`src/rtl/tc_pkg.sv`:
```
`default_nettype none
// ============================================================================
//  Module   : tc_pkg
//  Purpose  : Shared defaults and types for the tensor-core operand stager.
//  Revision : 1.0 - initial release
// ============================================================================
package tc_pkg;

   localparam int DEF_WIDTH  = 16;
   localparam int DEF_SIZE   = 8;
   localparam int DEF_KDEPTH = 4;

   // One packed k-slice at the default geometry
   typedef logic [DEF_SIZE*DEF_WIDTH-1:0] slice_t;

   // Read-side burst FSM
   typedef enum logic [0:0] {
      IDLE  = 1'b0,
      ISSUE = 1'b1
   } stager_state_e;

endpackage
`default_nettype wire

```
`src/rtl/tc_tile_buf.sv`:
```
`default_nettype none
// ============================================================================
//  Module   : tc_tile_buf
//  Purpose  : One tile bank of KDEPTH A/B slice slots. A write to slot n with
//             zero_fill set also clears every slot above n, so a short tile
//             replays zeros instead of stale data. Asynchronous read port.
//  Revision : 1.0 - initial release
// ============================================================================
module tc_tile_buf
   import tc_pkg::*;
#(
   parameter int WIDTH  = DEF_WIDTH,
   parameter int SIZE   = DEF_SIZE,
   parameter int KDEPTH = DEF_KDEPTH
) (
   input  logic                        clk,
   input  logic                        wr_en,
   input  logic [$clog2(KDEPTH)-1:0]   wr_idx,
   input  logic [SIZE*WIDTH-1:0]       wr_a,
   input  logic [SIZE*WIDTH-1:0]       wr_b,
   input  logic                        zero_fill,
   input  logic [$clog2(KDEPTH)-1:0]   rd_idx,
   output logic [SIZE*WIDTH-1:0]       rd_a,
   output logic [SIZE*WIDTH-1:0]       rd_b
);

   localparam int SW = SIZE * WIDTH;
   localparam int KW = $clog2(KDEPTH);

   logic [SW-1:0] a_mem [KDEPTH];
   logic [SW-1:0] b_mem [KDEPTH];

   // Slot write, plus zeroing of the unused tail on an early close
   always_ff @(posedge clk) begin
      for (int j = 0; j < KDEPTH; j++) begin
         if (wr_en) begin
            if (KW'(j) == wr_idx) begin
               a_mem[j] <= wr_a;
               b_mem[j] <= wr_b;
            end else if (zero_fill && (KW'(j) > wr_idx)) begin
               a_mem[j] <= '0;
               b_mem[j] <= '0;
            end
         end
      end
   end

   assign rd_a = a_mem[rd_idx];
   assign rd_b = b_mem[rd_idx];

endmodule
`default_nettype wire

```
`src/rtl/tc_operand_stager.sv`:
```
`default_nettype none
// ============================================================================
//  Module   : tc_operand_stager
//  Purpose  : Collects A/B k-slices from warp lanes into a ping-pong pair of
//             tile banks and replays each complete tile as a gap-free
//             KDEPTH-cycle burst into the tensor core.
//  Options  : TC_STAGER_STATS_EN adds tiles_issued / starve_cycles counters.
//  Revision : 1.0 - initial release
// ============================================================================
module tc_operand_stager
   import tc_pkg::*;
#(
   parameter int WIDTH  = DEF_WIDTH,
   parameter int SIZE   = DEF_SIZE,
   parameter int KDEPTH = DEF_KDEPTH
) (
   input  logic                   clk,
   input  logic                   rst,
   input  logic                   in_valid,
   output logic                   in_ready,
   input  logic [SIZE*WIDTH-1:0]  in_a,
   input  logic [SIZE*WIDTH-1:0]  in_b,
   input  logic                   in_last,
   input  logic                   issue_en,
   output logic [SIZE*WIDTH-1:0]  tc_a_left,
   output logic [SIZE*WIDTH-1:0]  tc_b_top,
   output logic                   tc_valid,
   output logic                   tile_done,
   output logic                   err_len
`ifdef TC_STAGER_STATS_EN
   ,
   output logic [31:0]            tiles_issued,
   output logic [31:0]            starve_cycles
`endif
);

   localparam int            SW   = SIZE * WIDTH;
   localparam int            KW   = $clog2(KDEPTH);
   localparam logic [KW-1:0] LAST = KW'(KDEPTH - 1);

   // ---------------------------------------------------------------- write side
   logic [1:0]    full;
   logic          wr_bank;
   logic [KW-1:0] wk;
   logic          accept;
   logic          close;
   logic          early_last;
   logic          missing_last;

   // Ready depends only on registered flags, so a freed bank opens next cycle
   assign in_ready     = ~rst & ~full[wr_bank];
   assign accept       = in_valid & in_ready;
   assign early_last   = in_last & (wk != LAST);
   assign missing_last = ~in_last & (wk == LAST);
   assign close        = accept & (in_last | (wk == LAST));

   // Write slot pointer, bank toggle on close, sticky length error
   always_ff @(posedge clk) begin
      if (rst) begin
         wk      <= '0;
         wr_bank <= 1'b0;
         err_len <= 1'b0;
      end else if (accept) begin
         if (close) begin
            wk      <= '0;
            wr_bank <= ~wr_bank;
         end else begin
            wk <= wk + 1'b1;
         end
         if (early_last | missing_last) begin
            err_len <= 1'b1;
         end
      end
   end

   // ----------------------------------------------------------------- banks
   logic [SW-1:0] bank_a [2];
   logic [SW-1:0] bank_b [2];
   logic [KW-1:0] rd_idx;

   generate
      for (genvar b = 0; b < 2; b++) begin : g_bank
         tc_tile_buf #(
            .WIDTH  (WIDTH),
            .SIZE   (SIZE),
            .KDEPTH (KDEPTH)
         ) u_buf (
            .clk       (clk),
            .wr_en     (accept && (wr_bank == 1'(b))),
            .wr_idx    (wk),
            .wr_a      (in_a),
            .wr_b      (in_b),
            .zero_fill (early_last),
            .rd_idx    (rd_idx),
            .rd_a      (bank_a[b]),
            .rd_b      (bank_b[b])
         );
      end
   endgenerate

   // --------------------------------------------------------------- read FSM
   stager_state_e state;
   stager_state_e state_nx;
   logic          rd_bank;
   logic [KW-1:0] rk;
   logic          launch;
   logic          step;
   logic          load0;
   logic          valid_nx;
   logic          done_nx;
   logic [KW-1:0] rk_nx;
   logic [SW-1:0] a_nx;
   logic [SW-1:0] b_nx;

   // In ISSUE, rk==0 marks the decision cycle right after a tile's last slice
   assign launch = full[rd_bank] & issue_en;
   assign step   = (state == ISSUE) && (rk != '0);
   assign load0  = ~step & launch;

   // State register
   always_ff @(posedge clk) begin
      if (rst) begin
         state <= IDLE;
      end else begin
         state <= state_nx;
      end
   end

   // Next state: stay in ISSUE while a tile is mid-burst or another starts
   always_comb begin
      state_nx = IDLE;
      if (step || load0) begin
         state_nx = ISSUE;
      end
   end

   // Output and datapath next values for the registered core interface
   always_comb begin
      rd_idx   = step ? rk : '0;
      valid_nx = step | load0;
      done_nx  = step & (rk == LAST);
      rk_nx    = '0;
      if (load0) begin
         rk_nx = KW'(1);
      end else if (step && (rk != LAST)) begin
         rk_nx = rk + 1'b1;
      end
      a_nx = valid_nx ? bank_a[rd_bank] : '0;
      b_nx = valid_nx ? bank_b[rd_bank] : '0;
   end

   // Registered core-facing outputs and read pointers
   always_ff @(posedge clk) begin
      if (rst) begin
         rk        <= '0;
         rd_bank   <= 1'b0;
         tc_valid  <= 1'b0;
         tile_done <= 1'b0;
         tc_a_left <= '0;
         tc_b_top  <= '0;
      end else begin
         rk        <= rk_nx;
         rd_bank   <= rd_bank ^ done_nx;
         tc_valid  <= valid_nx;
         tile_done <= done_nx;
         tc_a_left <= a_nx;
         tc_b_top  <= b_nx;
      end
   end

   // Bank full flags: set on write-side close, cleared as the last slice issues
   always_ff @(posedge clk) begin
      if (rst) begin
         full <= '0;
      end else begin
         for (int b = 0; b < 2; b++) begin
            if (close && (wr_bank == 1'(b))) begin
               full[b] <= 1'b1;
            end else if (done_nx && (rd_bank == 1'(b))) begin
               full[b] <= 1'b0;
            end
         end
      end
   end

`ifdef TC_STAGER_STATS_EN
   // Tile counter (wrapping) and starvation counter (saturating)
   always_ff @(posedge clk) begin
      if (rst) begin
         tiles_issued  <= '0;
         starve_cycles <= '0;
      end else begin
         if (tile_done) begin
            tiles_issued <= tiles_issued + 32'd1;
         end
         if ((state == IDLE) && issue_en && !full[rd_bank] && !(&starve_cycles)) begin
            starve_cycles <= starve_cycles + 32'd1;
         end
      end
   end
`endif

endmodule
`default_nettype wire

```
`config.mk`:
```
export PLATFORM = ihp-sg13g2
export DESIGN_NAME = tc_operand_stager
export DESIGN_NICKNAME = d
export VERILOG_FILES = /design/src/rtl/tc_pkg.sv /design/src/rtl/tc_tile_buf.sv /design/src/rtl/tc_operand_stager.sv
export SDC_FILE = /design/constraint.sdc
export NUM_CORES = 2
export LEC_CHECK = 0
export ABC_CLOCK_PERIOD_IN_PS = 1800
export BUFFER_PORTS_ARGS = -buffer_cell sg13g2_buf_2
export CORE_AREA = 18 18 846 849
export DETAILED_ROUTE_END_ITERATION = 12
export DIE_AREA = 0 0 864 867
export PLACE_DENSITY = 0.48
export SLEW_MARGIN = 30
export SYNTH_ARGS = -nofsm -noshare
export SYNTH_HDL_FRONTEND = slang
export SYNTH_HIERARCHICAL = 1
export SYNTH_SLANG_ARGS = --single-unit
```
`constraint.sdc`:
```
create_clock -name clk -period 1.8 [get_ports clk]
set_input_delay 0.36 -clock clk [delete_from_list [all_inputs] [get_ports clk]]
set_output_delay 0.36 -clock clk [all_outputs]
set_load 0.1 [all_outputs]
```
`ihp-sg13g2_excerpts/config.mk`:
```
# From ihp-sg13g2/config.mk (excerpt)
# The design's config.mk overrides what is set with ?=.
export DONT_USE_CELLS += \
sg13g2_lgcp_1 \
sg13g2_sighold \
sg13g2_slgcp_1 \
sg13g2_dfrbp_2
export MIN_ROUTING_LAYER    ?= Metal2
export MAX_ROUTING_LAYER    ?= Metal5
```
`ihp-sg13g2_excerpts/tech.lef`:
```
# From ihp-sg13g2/lef/sg13g2_tech.lef (excerpt)
LAYER Metal2
  TYPE ROUTING ;
  DIRECTION VERTICAL ;
  PITCH 0.48 ;
  WIDTH 0.20 ;
END Metal2
LAYER Metal3
  TYPE ROUTING ;
  DIRECTION HORIZONTAL ;
  PITCH 0.42 ;
  WIDTH 0.20 ;
END Metal3
LAYER Metal4
  TYPE ROUTING ;
  DIRECTION VERTICAL ;
  PITCH 0.48 ;
  WIDTH 0.20 ;
END Metal4
LAYER Metal5
  TYPE ROUTING ;
  DIRECTION HORIZONTAL ;
  PITCH 0.42 ;
  WIDTH 0.20 ;
END Metal5
# From ihp-sg13g2/lef/sg13g2_stdcell.lef (excerpt)
SITE CoreSite
  CLASS CORE ;
  SIZE 0.48 BY 3.78 ;
END CoreSite
```
`ihp-sg13g2_excerpts/setRC.tcl`:
```
# From ihp-sg13g2/setRC.tcl (excerpt)
# kohm/um and pF/um, for estimates until the routed wires are extracted.
set_layer_rc -layer Metal2 -resistance 2.53519E-03 -capacitance 1.69121E-04
set_layer_rc -layer Metal3 -resistance 1.54329E-03 -capacitance 1.82832E-04
set_layer_rc -layer Metal4 -resistance 6.31424E-04 -capacitance 1.66454E-04
set_layer_rc -layer Metal5 -resistance 6.84051E-04 -capacitance 8.57431E-05
set_wire_rc -signal -resistance 2.07259E-03 -capacitance 1.73072E-04
set_wire_rc -clock -resistance 2.48603E-03 -capacitance 1.44812E-04
```
`ihp-sg13g2_excerpts/cells.lib`:
```
/* Excerpt of the cell library that the flow read, with its values unchanged. Cells: for some kinds
   of gate, the type with the most total area after synthesis. Some cells of the worst setup path
   after layout are included. Delay tables are given for some arcs of that path, cut to the rows and
   columns near its slews and loads. Where several tables fit an arc's edges, the slowest sets its
   delay; tables that set no delay on this path are left out. Other cells, attributes and tables are
   omitted. */
/* ihp-sg13g2/lib/sg13g2_stdcell_typ_1p20V_25C.lib */
library (sg13g2_stdcell_typ_1p20V_25C) {
  delay_model : table_lookup;
  capacitive_load_unit (1,pf);
  leakage_power_unit : "1pW";
  time_unit : "1ns";
  voltage_unit : "1V";
  nom_temperature : 25;
  nom_voltage : 1.2;
  operating_conditions (sg13g2_stdcell_typ_1p20V_25C) {
    process : 1;
    temperature : 25;
    voltage : 1.2;
  }
  lu_table_template (TIMING_DELAY_7x7ds1) {
    variable_1 : input_net_transition;
    variable_2 : total_output_net_capacitance;
  }
  cell (sg13g2_a21o_1) {
    area : 12.7008;
    cell_leakage_power : 158.296;
    pin (X) {
      direction : "output";
      function : "((A1*A2)+B1)";
    }
    pin (A1) {
      direction : "input";
      capacitance : 0.00271758;
    }
    pin (A2) {
      direction : "input";
      capacitance : 0.00280734;
    }
    pin (B1) {
      direction : "input";
      capacitance : 0.00263163;
    }
  }
  cell (sg13g2_buf_16) {
    area : 45.36;
    cell_leakage_power : 1385.39;
    pin (X) {
      direction : "output";
      function : "A";
      timing () {
        related_pin : "A";
        timing_sense : positive_unate;
        timing_type : combinational;
        cell_fall (TIMING_DELAY_7x7ds1) {
          index_1 ("0.0186, 0.0966");
          index_2 ("0.001, 0.3744, 0.624");
          values ( \
            "0.0631229, 0.12956, 0.165312", \
            "0.100157, 0.167888, 0.203552" \
          );
        }
      }
    }
    pin (A) {
      direction : "input";
      capacitance : 0.0170499;
    }
  }
  cell (sg13g2_dfrbpq_1) {
    area : 48.9888;
    cell_leakage_power : 510.516;
    pin (Q) {
      direction : "output";
      function : "IQ";
      timing () {
        related_pin : "CLK";
        timing_sense : non_unate;
        timing_type : rising_edge;
        cell_rise (TIMING_DELAY_7x7ds1) {
          index_1 ("0.0186, 0.0966");
          index_2 ("0.001, 0.0234");
          values ( \
            "0.156312, 0.221556", \
            "0.193883, 0.259702" \
          );
        }
      }
    }
    pin (CLK) {
      direction : "input";
      capacitance : 0.00276968;
    }
    pin (D) {
      direction : "input";
      capacitance : 0.00141962;
    }
    pin (RESET_B) {
      direction : "input";
      capacitance : 0.00508666;
    }
    ff (IQ,IQN) {
      clear : "RESET_B'";
      clocked_on : "CLK";
      next_state : "D";
    }
  }
  cell (sg13g2_mux2_1) {
    area : 18.144;
    pin (X) {
      direction : "output";
      function : "(!S*A0)+(S*A1)";
      timing () {
        related_pin : "S";
        timing_sense : negative_unate;
        timing_type : combinational;
        when : "(A0 * !A1)";
        cell_fall (TIMING_DELAY_7x7ds1) {
          index_1 ("0.0186, 0.0966");
          index_2 ("0.001, 0.0234");
          values ( \
            "0.138607, 0.204684", \
            "0.171992, 0.237997" \
          );
        }
      }
    }
    pin (A0) {
      direction : "input";
      capacitance : 0.00278055;
    }
    pin (A1) {
      direction : "input";
      capacitance : 0.00288461;
    }
    pin (S) {
      direction : "input";
      capacitance : 0.00505031;
    }
  }
  cell (sg13g2_mux4_1) {
    area : 38.1024;
    cell_leakage_power : 464.975;
    pin (X) {
      direction : "output";
      function : "(A0*(!S0*!S1))+(A1*(S0*!S1))+(A2*(!S0*S1))+(A3*(S0*S1))";
    }
    pin (A0) {
      direction : "input";
      capacitance : 0.0027824;
    }
    pin (A1) {
      direction : "input";
      capacitance : 0.00275974;
    }
    pin (A2) {
      direction : "input";
      capacitance : 0.00278105;
    }
    pin (A3) {
      direction : "input";
      capacitance : 0.00284281;
    }
    pin (S0) {
      direction : "input";
      capacitance : 0.00824878;
    }
    pin (S1) {
      direction : "input";
      capacitance : 0.00501805;
    }
  }
  cell (sg13g2_nand3_1) {
    area : 9.072;
    cell_leakage_power : 87.1848;
    pin (Y) {
      direction : "output";
      function : "!(A*B*C)";
    }
    pin (A) {
      direction : "input";
      capacitance : 0.00287977;
    }
    pin (B) {
      direction : "input";
      capacitance : 0.00300949;
    }
    pin (C) {
      direction : "input";
      capacitance : 0.00297917;
    }
  }
  cell (sg13g2_nor2_2) {
    area : 10.8864;
    pin (Y) {
      direction : "output";
      function : "!(A+B)";
      timing () {
        related_pin : "B";
        timing_sense : negative_unate;
        timing_type : combinational;
        cell_rise (TIMING_DELAY_7x7ds1) {
          index_1 ("0.0966, 0.174");
          index_2 ("0.001, 0.0234, 0.039, 0.0648");
          values ( \
            "0.0515849, 0.133242, 0.179925, 0.255235", \
            "0.062146, 0.161613, 0.212425, 0.289809" \
          );
        }
      }
    }
    pin (A) {
      direction : "input";
      capacitance : 0.00580332;
    }
    pin (B) {
      direction : "input";
      capacitance : 0.00560432;
    }
  }
  cell (sg13g2_o21ai_1) {
    area : 9.072;
    pin (Y) {
      direction : "output";
      function : "!((A1+A2)*B1)";
      timing () {
        related_pin : "B1";
        timing_sense : negative_unate;
        timing_type : combinational;
        when : "(!A1 * A2)";
        cell_fall (TIMING_DELAY_7x7ds1) {
          index_1 ("0.0186, 0.0966");
          index_2 ("0.001, 0.0234");
          values ( \
            "0.0305325, 0.125421", \
            "0.0513187, 0.164905" \
          );
        }
      }
    }
    pin (A1) {
      direction : "input";
      capacitance : 0.00337155;
    }
    pin (A2) {
      direction : "input";
      capacitance : 0.0033406;
    }
    pin (B1) {
      direction : "input";
      capacitance : 0.00320963;
    }
  }
  cell (sg13g2_or3_2) {
    area : 14.5152;
    pin (X) {
      direction : "output";
      function : "(A+B+C)";
      timing () {
        related_pin : "C";
        timing_sense : positive_unate;
        timing_type : combinational;
        cell_fall (TIMING_DELAY_7x7ds1) {
          index_1 ("0.0186, 0.0966");
          index_2 ("0.0468, 0.078, 0.1296");
          values ( \
            "0.238257, 0.279294, 0.340483", \
            "0.267841, 0.309214, 0.370601" \
          );
        }
      }
    }
    pin (A) {
      direction : "input";
      capacitance : 0.00258569;
    }
    pin (B) {
      direction : "input";
      capacitance : 0.00252154;
    }
    pin (C) {
      direction : "input";
      capacitance : 0.00239671;
    }
  }
}
```
* Cells and area after synthesis, for the excerpt's cell types
Instances and area:
- dfrbpq_1 | number 2315, area of all instances 113409.1 sq um
- mux4_1 | number 512, area of all instances 19508.4 sq um
- a21o_1 | number 1026, area of all instances 13031.0 sq um
- mux2_1 | number 515, area of all instances 9344.2 sq um
- nand3_1 | number 1025, area of all instances 9298.8 sq um
- buf_16 | number 138, area of all instances 6259.7 sq um
- nor2_2 | number 200, area of all instances 2177.3 sq um
- o21ai_1 | number 10, area of all instances 90.7 sq um
- other types (22) | number 3800, area of all instances 31860.8 sq um
- total | number 9541, area of all instances 204980.0 sq um

* Worst setup path after layout, arc by arc
Extracted parasitics: loads include the wires, and delays are computed at the effective capacitance, not at the whole load.
Start of the path: kind flip-flop to flip-flop, launch clock arrival 0.4981 ns
Arc by arc:
- dfrbpq_1 | arc CLK -> Q, edges rise -> rise, wire delay to the input 0.0000 ns, slew at the input 0.0253 ns, load 0.0085 pF, cell delay 0.1813 ns
- mux2_1 | arc S -> X, edges rise -> fall, wire delay to the input 0.0000 ns, slew at the input 0.0443 ns, load 0.0079 pF, cell delay 0.1699 ns
- or3_2 | arc C -> X, edges fall -> fall, wire delay to the input 0.0001 ns, slew at the input 0.0476 ns, load 0.0497 pF, cell delay 0.2520 ns
- nor2_2 | arc B -> Y, edges fall -> rise, wire delay to the input 0.0028 ns, slew at the input 0.1107 ns, load 0.0284 pF, cell delay 0.1532 ns
- buf_2 | arc A -> X, edges rise -> rise, wire delay to the input 0.0010 ns, slew at the input 0.1386 ns, load 0.0234 pF, cell delay 0.1417 ns
- buf_2 | arc A -> X, edges rise -> rise, wire delay to the input 0.0003 ns, slew at the input 0.0603 ns, load 0.0092 pF, cell delay 0.0887 ns
- o21ai_1 | arc B1 -> Y, edges rise -> fall, wire delay to the input 0.0001 ns, slew at the input 0.0315 ns, load 0.0128 pF, cell delay 0.0854 ns
- buf_8 | arc A -> X, edges fall -> fall, wire delay to the input 0.0001 ns, slew at the input 0.1205 ns, load 0.1858 pF, cell delay 0.1688 ns
- buf_16 | arc A -> X, edges fall -> fall, wire delay to the input 0.0074 ns, slew at the input 0.0916 ns, load 0.0528 pF, cell delay 0.1068 ns
- buf_1 | arc A -> X, edges fall -> fall, wire delay to the input 0.0020 ns, slew at the input 0.0277 ns, load 0.0191 pF, cell delay 0.1011 ns
- buf_16 | arc A -> X, edges fall -> fall, wire delay to the input 0.0002 ns, slew at the input 0.0673 ns, load 0.0630 pF, cell delay 0.0962 ns
- buf_4 | arc A -> X, edges fall -> fall, wire delay to the input 0.0018 ns, slew at the input 0.0286 ns, load 0.0272 pF, cell delay 0.0853 ns
- a21o_1 | arc A2 -> X, edges fall -> fall, wire delay to the input 0.0003 ns, slew at the input 0.0345 ns, load 0.0035 pF, cell delay 0.1142 ns
End of the path: arrival 2.2587 ns, data required time 2.1799 ns, slack -0.0788 ns

==> out/summary.md <==
- flop — kind of end point of the critical path
- max-fanout violations, negative setup slack — violated checks
- 16.2% — fraction of layout instances using a drive strength above 1
- 13.1k — Post-Place Cells
- wr_bank — beginning of the critical path
- 14.1k — layout net count
- 30 ps — clock-pin slew on the worst setup and hold paths
- 696000 um — global-route wire length before repair
- g_bank[1].u_buf/a_mem[3][105] — endpoint of the worst-slack reg-to-reg timing path
- 76.1k — via count of the routed design
- 485000 um — final wirelength
- -78.8 ps — worst-case setup margin in the final layout
- 17 — largest net degree at the start of global routing
- 12.3 mV — peak supply drop
- 867 um — DIE HEIGHT
- 5.48 — vias per std cell
- 359 — TritonCTS buffer count
- g_bank[1].u_buf/b_mem[1][111] — Hold EP
- 520 — quantity of I/O buffers inserted on ports
- 264000 um^2 — Final Cell Area
- 318 ps — Least-Margin Pin Slew
- 0 — Slew Viols, Final
- 367000 um — half-perimeter wire length of the detailed placement result
- 349 — number of failing setup endpoints in the final timing report
- 13.9k — final std cells w/o fill
- flop to flop — hold crit path type
- 0 — total global routing overflow
- 749000 um^2 — Die ar.
- 0 — DRC violation count after routing
- 6 — Max Fanout on Critical Path
- true — setup repair after global routing missed its margin
- 232000 um^2 — placement-stage cell area
- 864 um — floorplan die width
- 30 — count of different cell masters after synthesis
- 2752 — initial detailed-routing violation count
- 1880 ps — Final Critical Period
- 250 ps — delay of the slowest cell on the worst path
- 205000 um^2 — post-synth design cell area
- 4 — max-fanout violation count
- 21.5 um^2 — mean cell area of the mapped netlist
- buffers and inverters — category of cells accounting for the largest share of critical-path delay
- wr_bank — origin of the critical flop-to-flop path
- 41.1k — filler cell count
- 7 — Critical path buffers and inverters
- 219 — std cell rows
- -80 ps — setup slack, reg-to-reg
- built — clock tree from TritonCTS
- flop — startpoint types
- 82.4k — via count of the first global-routing pass
- 34.9 um — WL/cell
- mux2_1 > or3_2 > nor2_2 > buf_2 > buf_2 > o21ai_1 > buf_8 > buf_16 > buf_1 > buf_16 > buf_4 > a21o_1 — cell breakdown of the critical path
- g_bank[1].u_buf/b_mem[1][111] — hold path start
- 2315 x sg13g2_dfrbpq_1, 2315 x sg13g2_tiehi, 1026 x sg13g2_a21o_1 — most frequent cells in the layout
- sg13g2_or3_2 — highest-delay cell along the critical path
- 0 — Antenna Violating Nets Remaining
- 0.532 GHz — Fmax
- 12 — number of cells on the worst reg-to-reg path
- 104% — ratio of final minimum period to clock period
- 0 — tapcell count
- 560 nW/um^2 — pwr/cell area
- 11 — initial antenna violation count
- 2315 — synthesis-stage register bit count
- 685000 um^2 — core area
- 4 — deepest clock path buffer count
- 29.9% — initial core utilization
- 55.3% — Seq/Total Area, Yosys
- 2260 ps — Crit path arrival time
- 9541 — gate count of the mapped netlist
- 6 — number of H-tree levels
- 8.08% — All-Layer GR Usage
- 4 — total iterations of the first detailed-routing run
- finished with violations — result of the run
- 29.0% — area overhead of the layout relative to synthesis
- sg13g2_buf_16 — master cell of the clock root buffer
- 0 — count of final hold-check violations
- 87.3% — worst-case headroom to the max-slew limit
- flop to flop — class of the most critical setup path
- 521 — IO Count
- 510 ps — clock latency at the later pin of the worst-skew pair
- 0.491 — final RePlAce weighted congestion
- 0 — number of max-cap violations
- 1 — depth of the worst hold-timing path
- 28400 nW — leakage power
- 2180 ps — data required time of the critical path
- 22.5 ps — worst clock skew
- 5 — Ys Warns
- 2315 — CTS Sinks
## routing by layer
| metal | global-route usage (%) | wire (um) |
|---|---|---|
| Metal4 | 0.00216 | 2800 |
| Metal5 | 0 | 57 |
| Metal3 | 14.2 | 231000 |
| Metal2 | 18.4 | 251000 |
## worst max path at each step
| stage | end | cells past startpoint |
|---|---|---|
| global route | g_bank[1].u_buf/a_mem[0][94] | 12 |
| floorplan | tc_a_left[100] | 8 |
| finish | g_bank[1].u_buf/a_mem[3][105] | 12 |
| CTS | g_bank[1].u_buf/a_mem[0][66] | 10 |
| global placement | g_bank[1].u_buf/a_mem[3][2] | 11 |
| detailed placement | g_bank[1].u_buf/b_mem[3][94] | 13 |
## registers in the layout (all words and copies together), names as in the netlist
| signal | flops |
|---|---|
| g_bank.u_buf/a_mem | 1024 |
| tile_done | 1 |
| err_len | 1 |
| g_bank.u_buf/b_mem | 1024 |
| tc_a_left | 128 |
| state | 1 |
| rd_bank | 1 |
| full | 2 |
| rk | 2 |
| wk | 2 |
| wr_bank | 1 |
| tc_b_top | 128 |
## Yosys cell counts (all sizes together)
cell type,count,area (um^2)
tiehi,3,21.8
inv,515,2800
nor2b,267,2440
nor3,1,9.07
and3,2,25.4
nor2,777,6360
nand4,1,10.9
nand2,1028,7460
nand3b,2,25.4
o21ai,10,90.7
mux2,515,9340
or2,1,9.07
a21o,1026,13000
or3,1,12.7
a21oi,258,2340
nand3,1025,9300
a22oi,1,10.8
dfrbpq,2315,113000
nand2b,3,27.2
xor2,3,43.5
or4,1,14.5
buf,755,14000
and2,519,4710
mux4,512,19500
## stage by stage
step	setup TNS, ps	power, W	setup WS, ps	hold WS [ps]	util [%]
2_1_floorplan	0	0.0944	183	290	-
3_3_place_gp	-482080	0.0996	-730	297	33.9
3_5_place_dp	-545820	0.0998	-983	301	33.9
4_1_cts	-115820	0.149	-210	-37.5	38.1
5_1_grt	-240470	0.153	-263	187	38.6
6_report	-10040	0.148	-78.8	306	38.6
## cells by family (layout without fill, tap and decap cells)
group                     Yosys count  in the layout  synth area share [%]
xor gates and xnor gates            3              3                0.0212
buffers and inverters            1270           3307                  8.18
DFF                              2315           2315                  55.3
and+or+nand+nor                  3628           3628                  14.8
AOI/OAI and AO/OA                1295           1295                  7.55
muxes                            1027           1027                  14.1
other                               3           2316                0.0106
## cell type report
type                       instances  area, um^2  share of cell area, %
clock buffer                     390       17700                   6.69
multi-input combinational       5953       75100                   28.4
timing repair buffer            2402       38600                   14.6
sequential                      2315      113000                   42.9
antenna                            1        5.44                0.00206
tie                             2315       16800                   6.35
inverter                         515        2800                   1.06
## power by group
group          internal, W  switching (W)
Sequential          0.0810        0.00342
Combinational      0.00883        0.00658
Clock               0.0314         0.0167
Total                0.121         0.0267
## worst reg2reg max path: stages (launching register included)
cell	delay [ps]
sg13g2_dfrbpq_1	180
sg13g2_mux2_1	170
sg13g2_or3_2	250
sg13g2_nor2_2	160
sg13g2_buf_2	140
sg13g2_buf_2	90
sg13g2_o21ai_1	90
sg13g2_buf_8	170
sg13g2_buf_16	110
sg13g2_buf_1	100
sg13g2_buf_16	100
sg13g2_buf_4	90
sg13g2_a21o_1	110
## what timing repair did
action / 4_1_cts / 5_1_grt
cloned: 0 / 0
pin swaps: 155 / 62
setup buffers: 97 / 80
endpoints found under the setup margin: 1890 / 1992
gates resized for setup: 502 / 285
hold buffers: 259 / 1
hold endpoints to repair: 1985 / 7
Power figures use the tool's default switching activity.
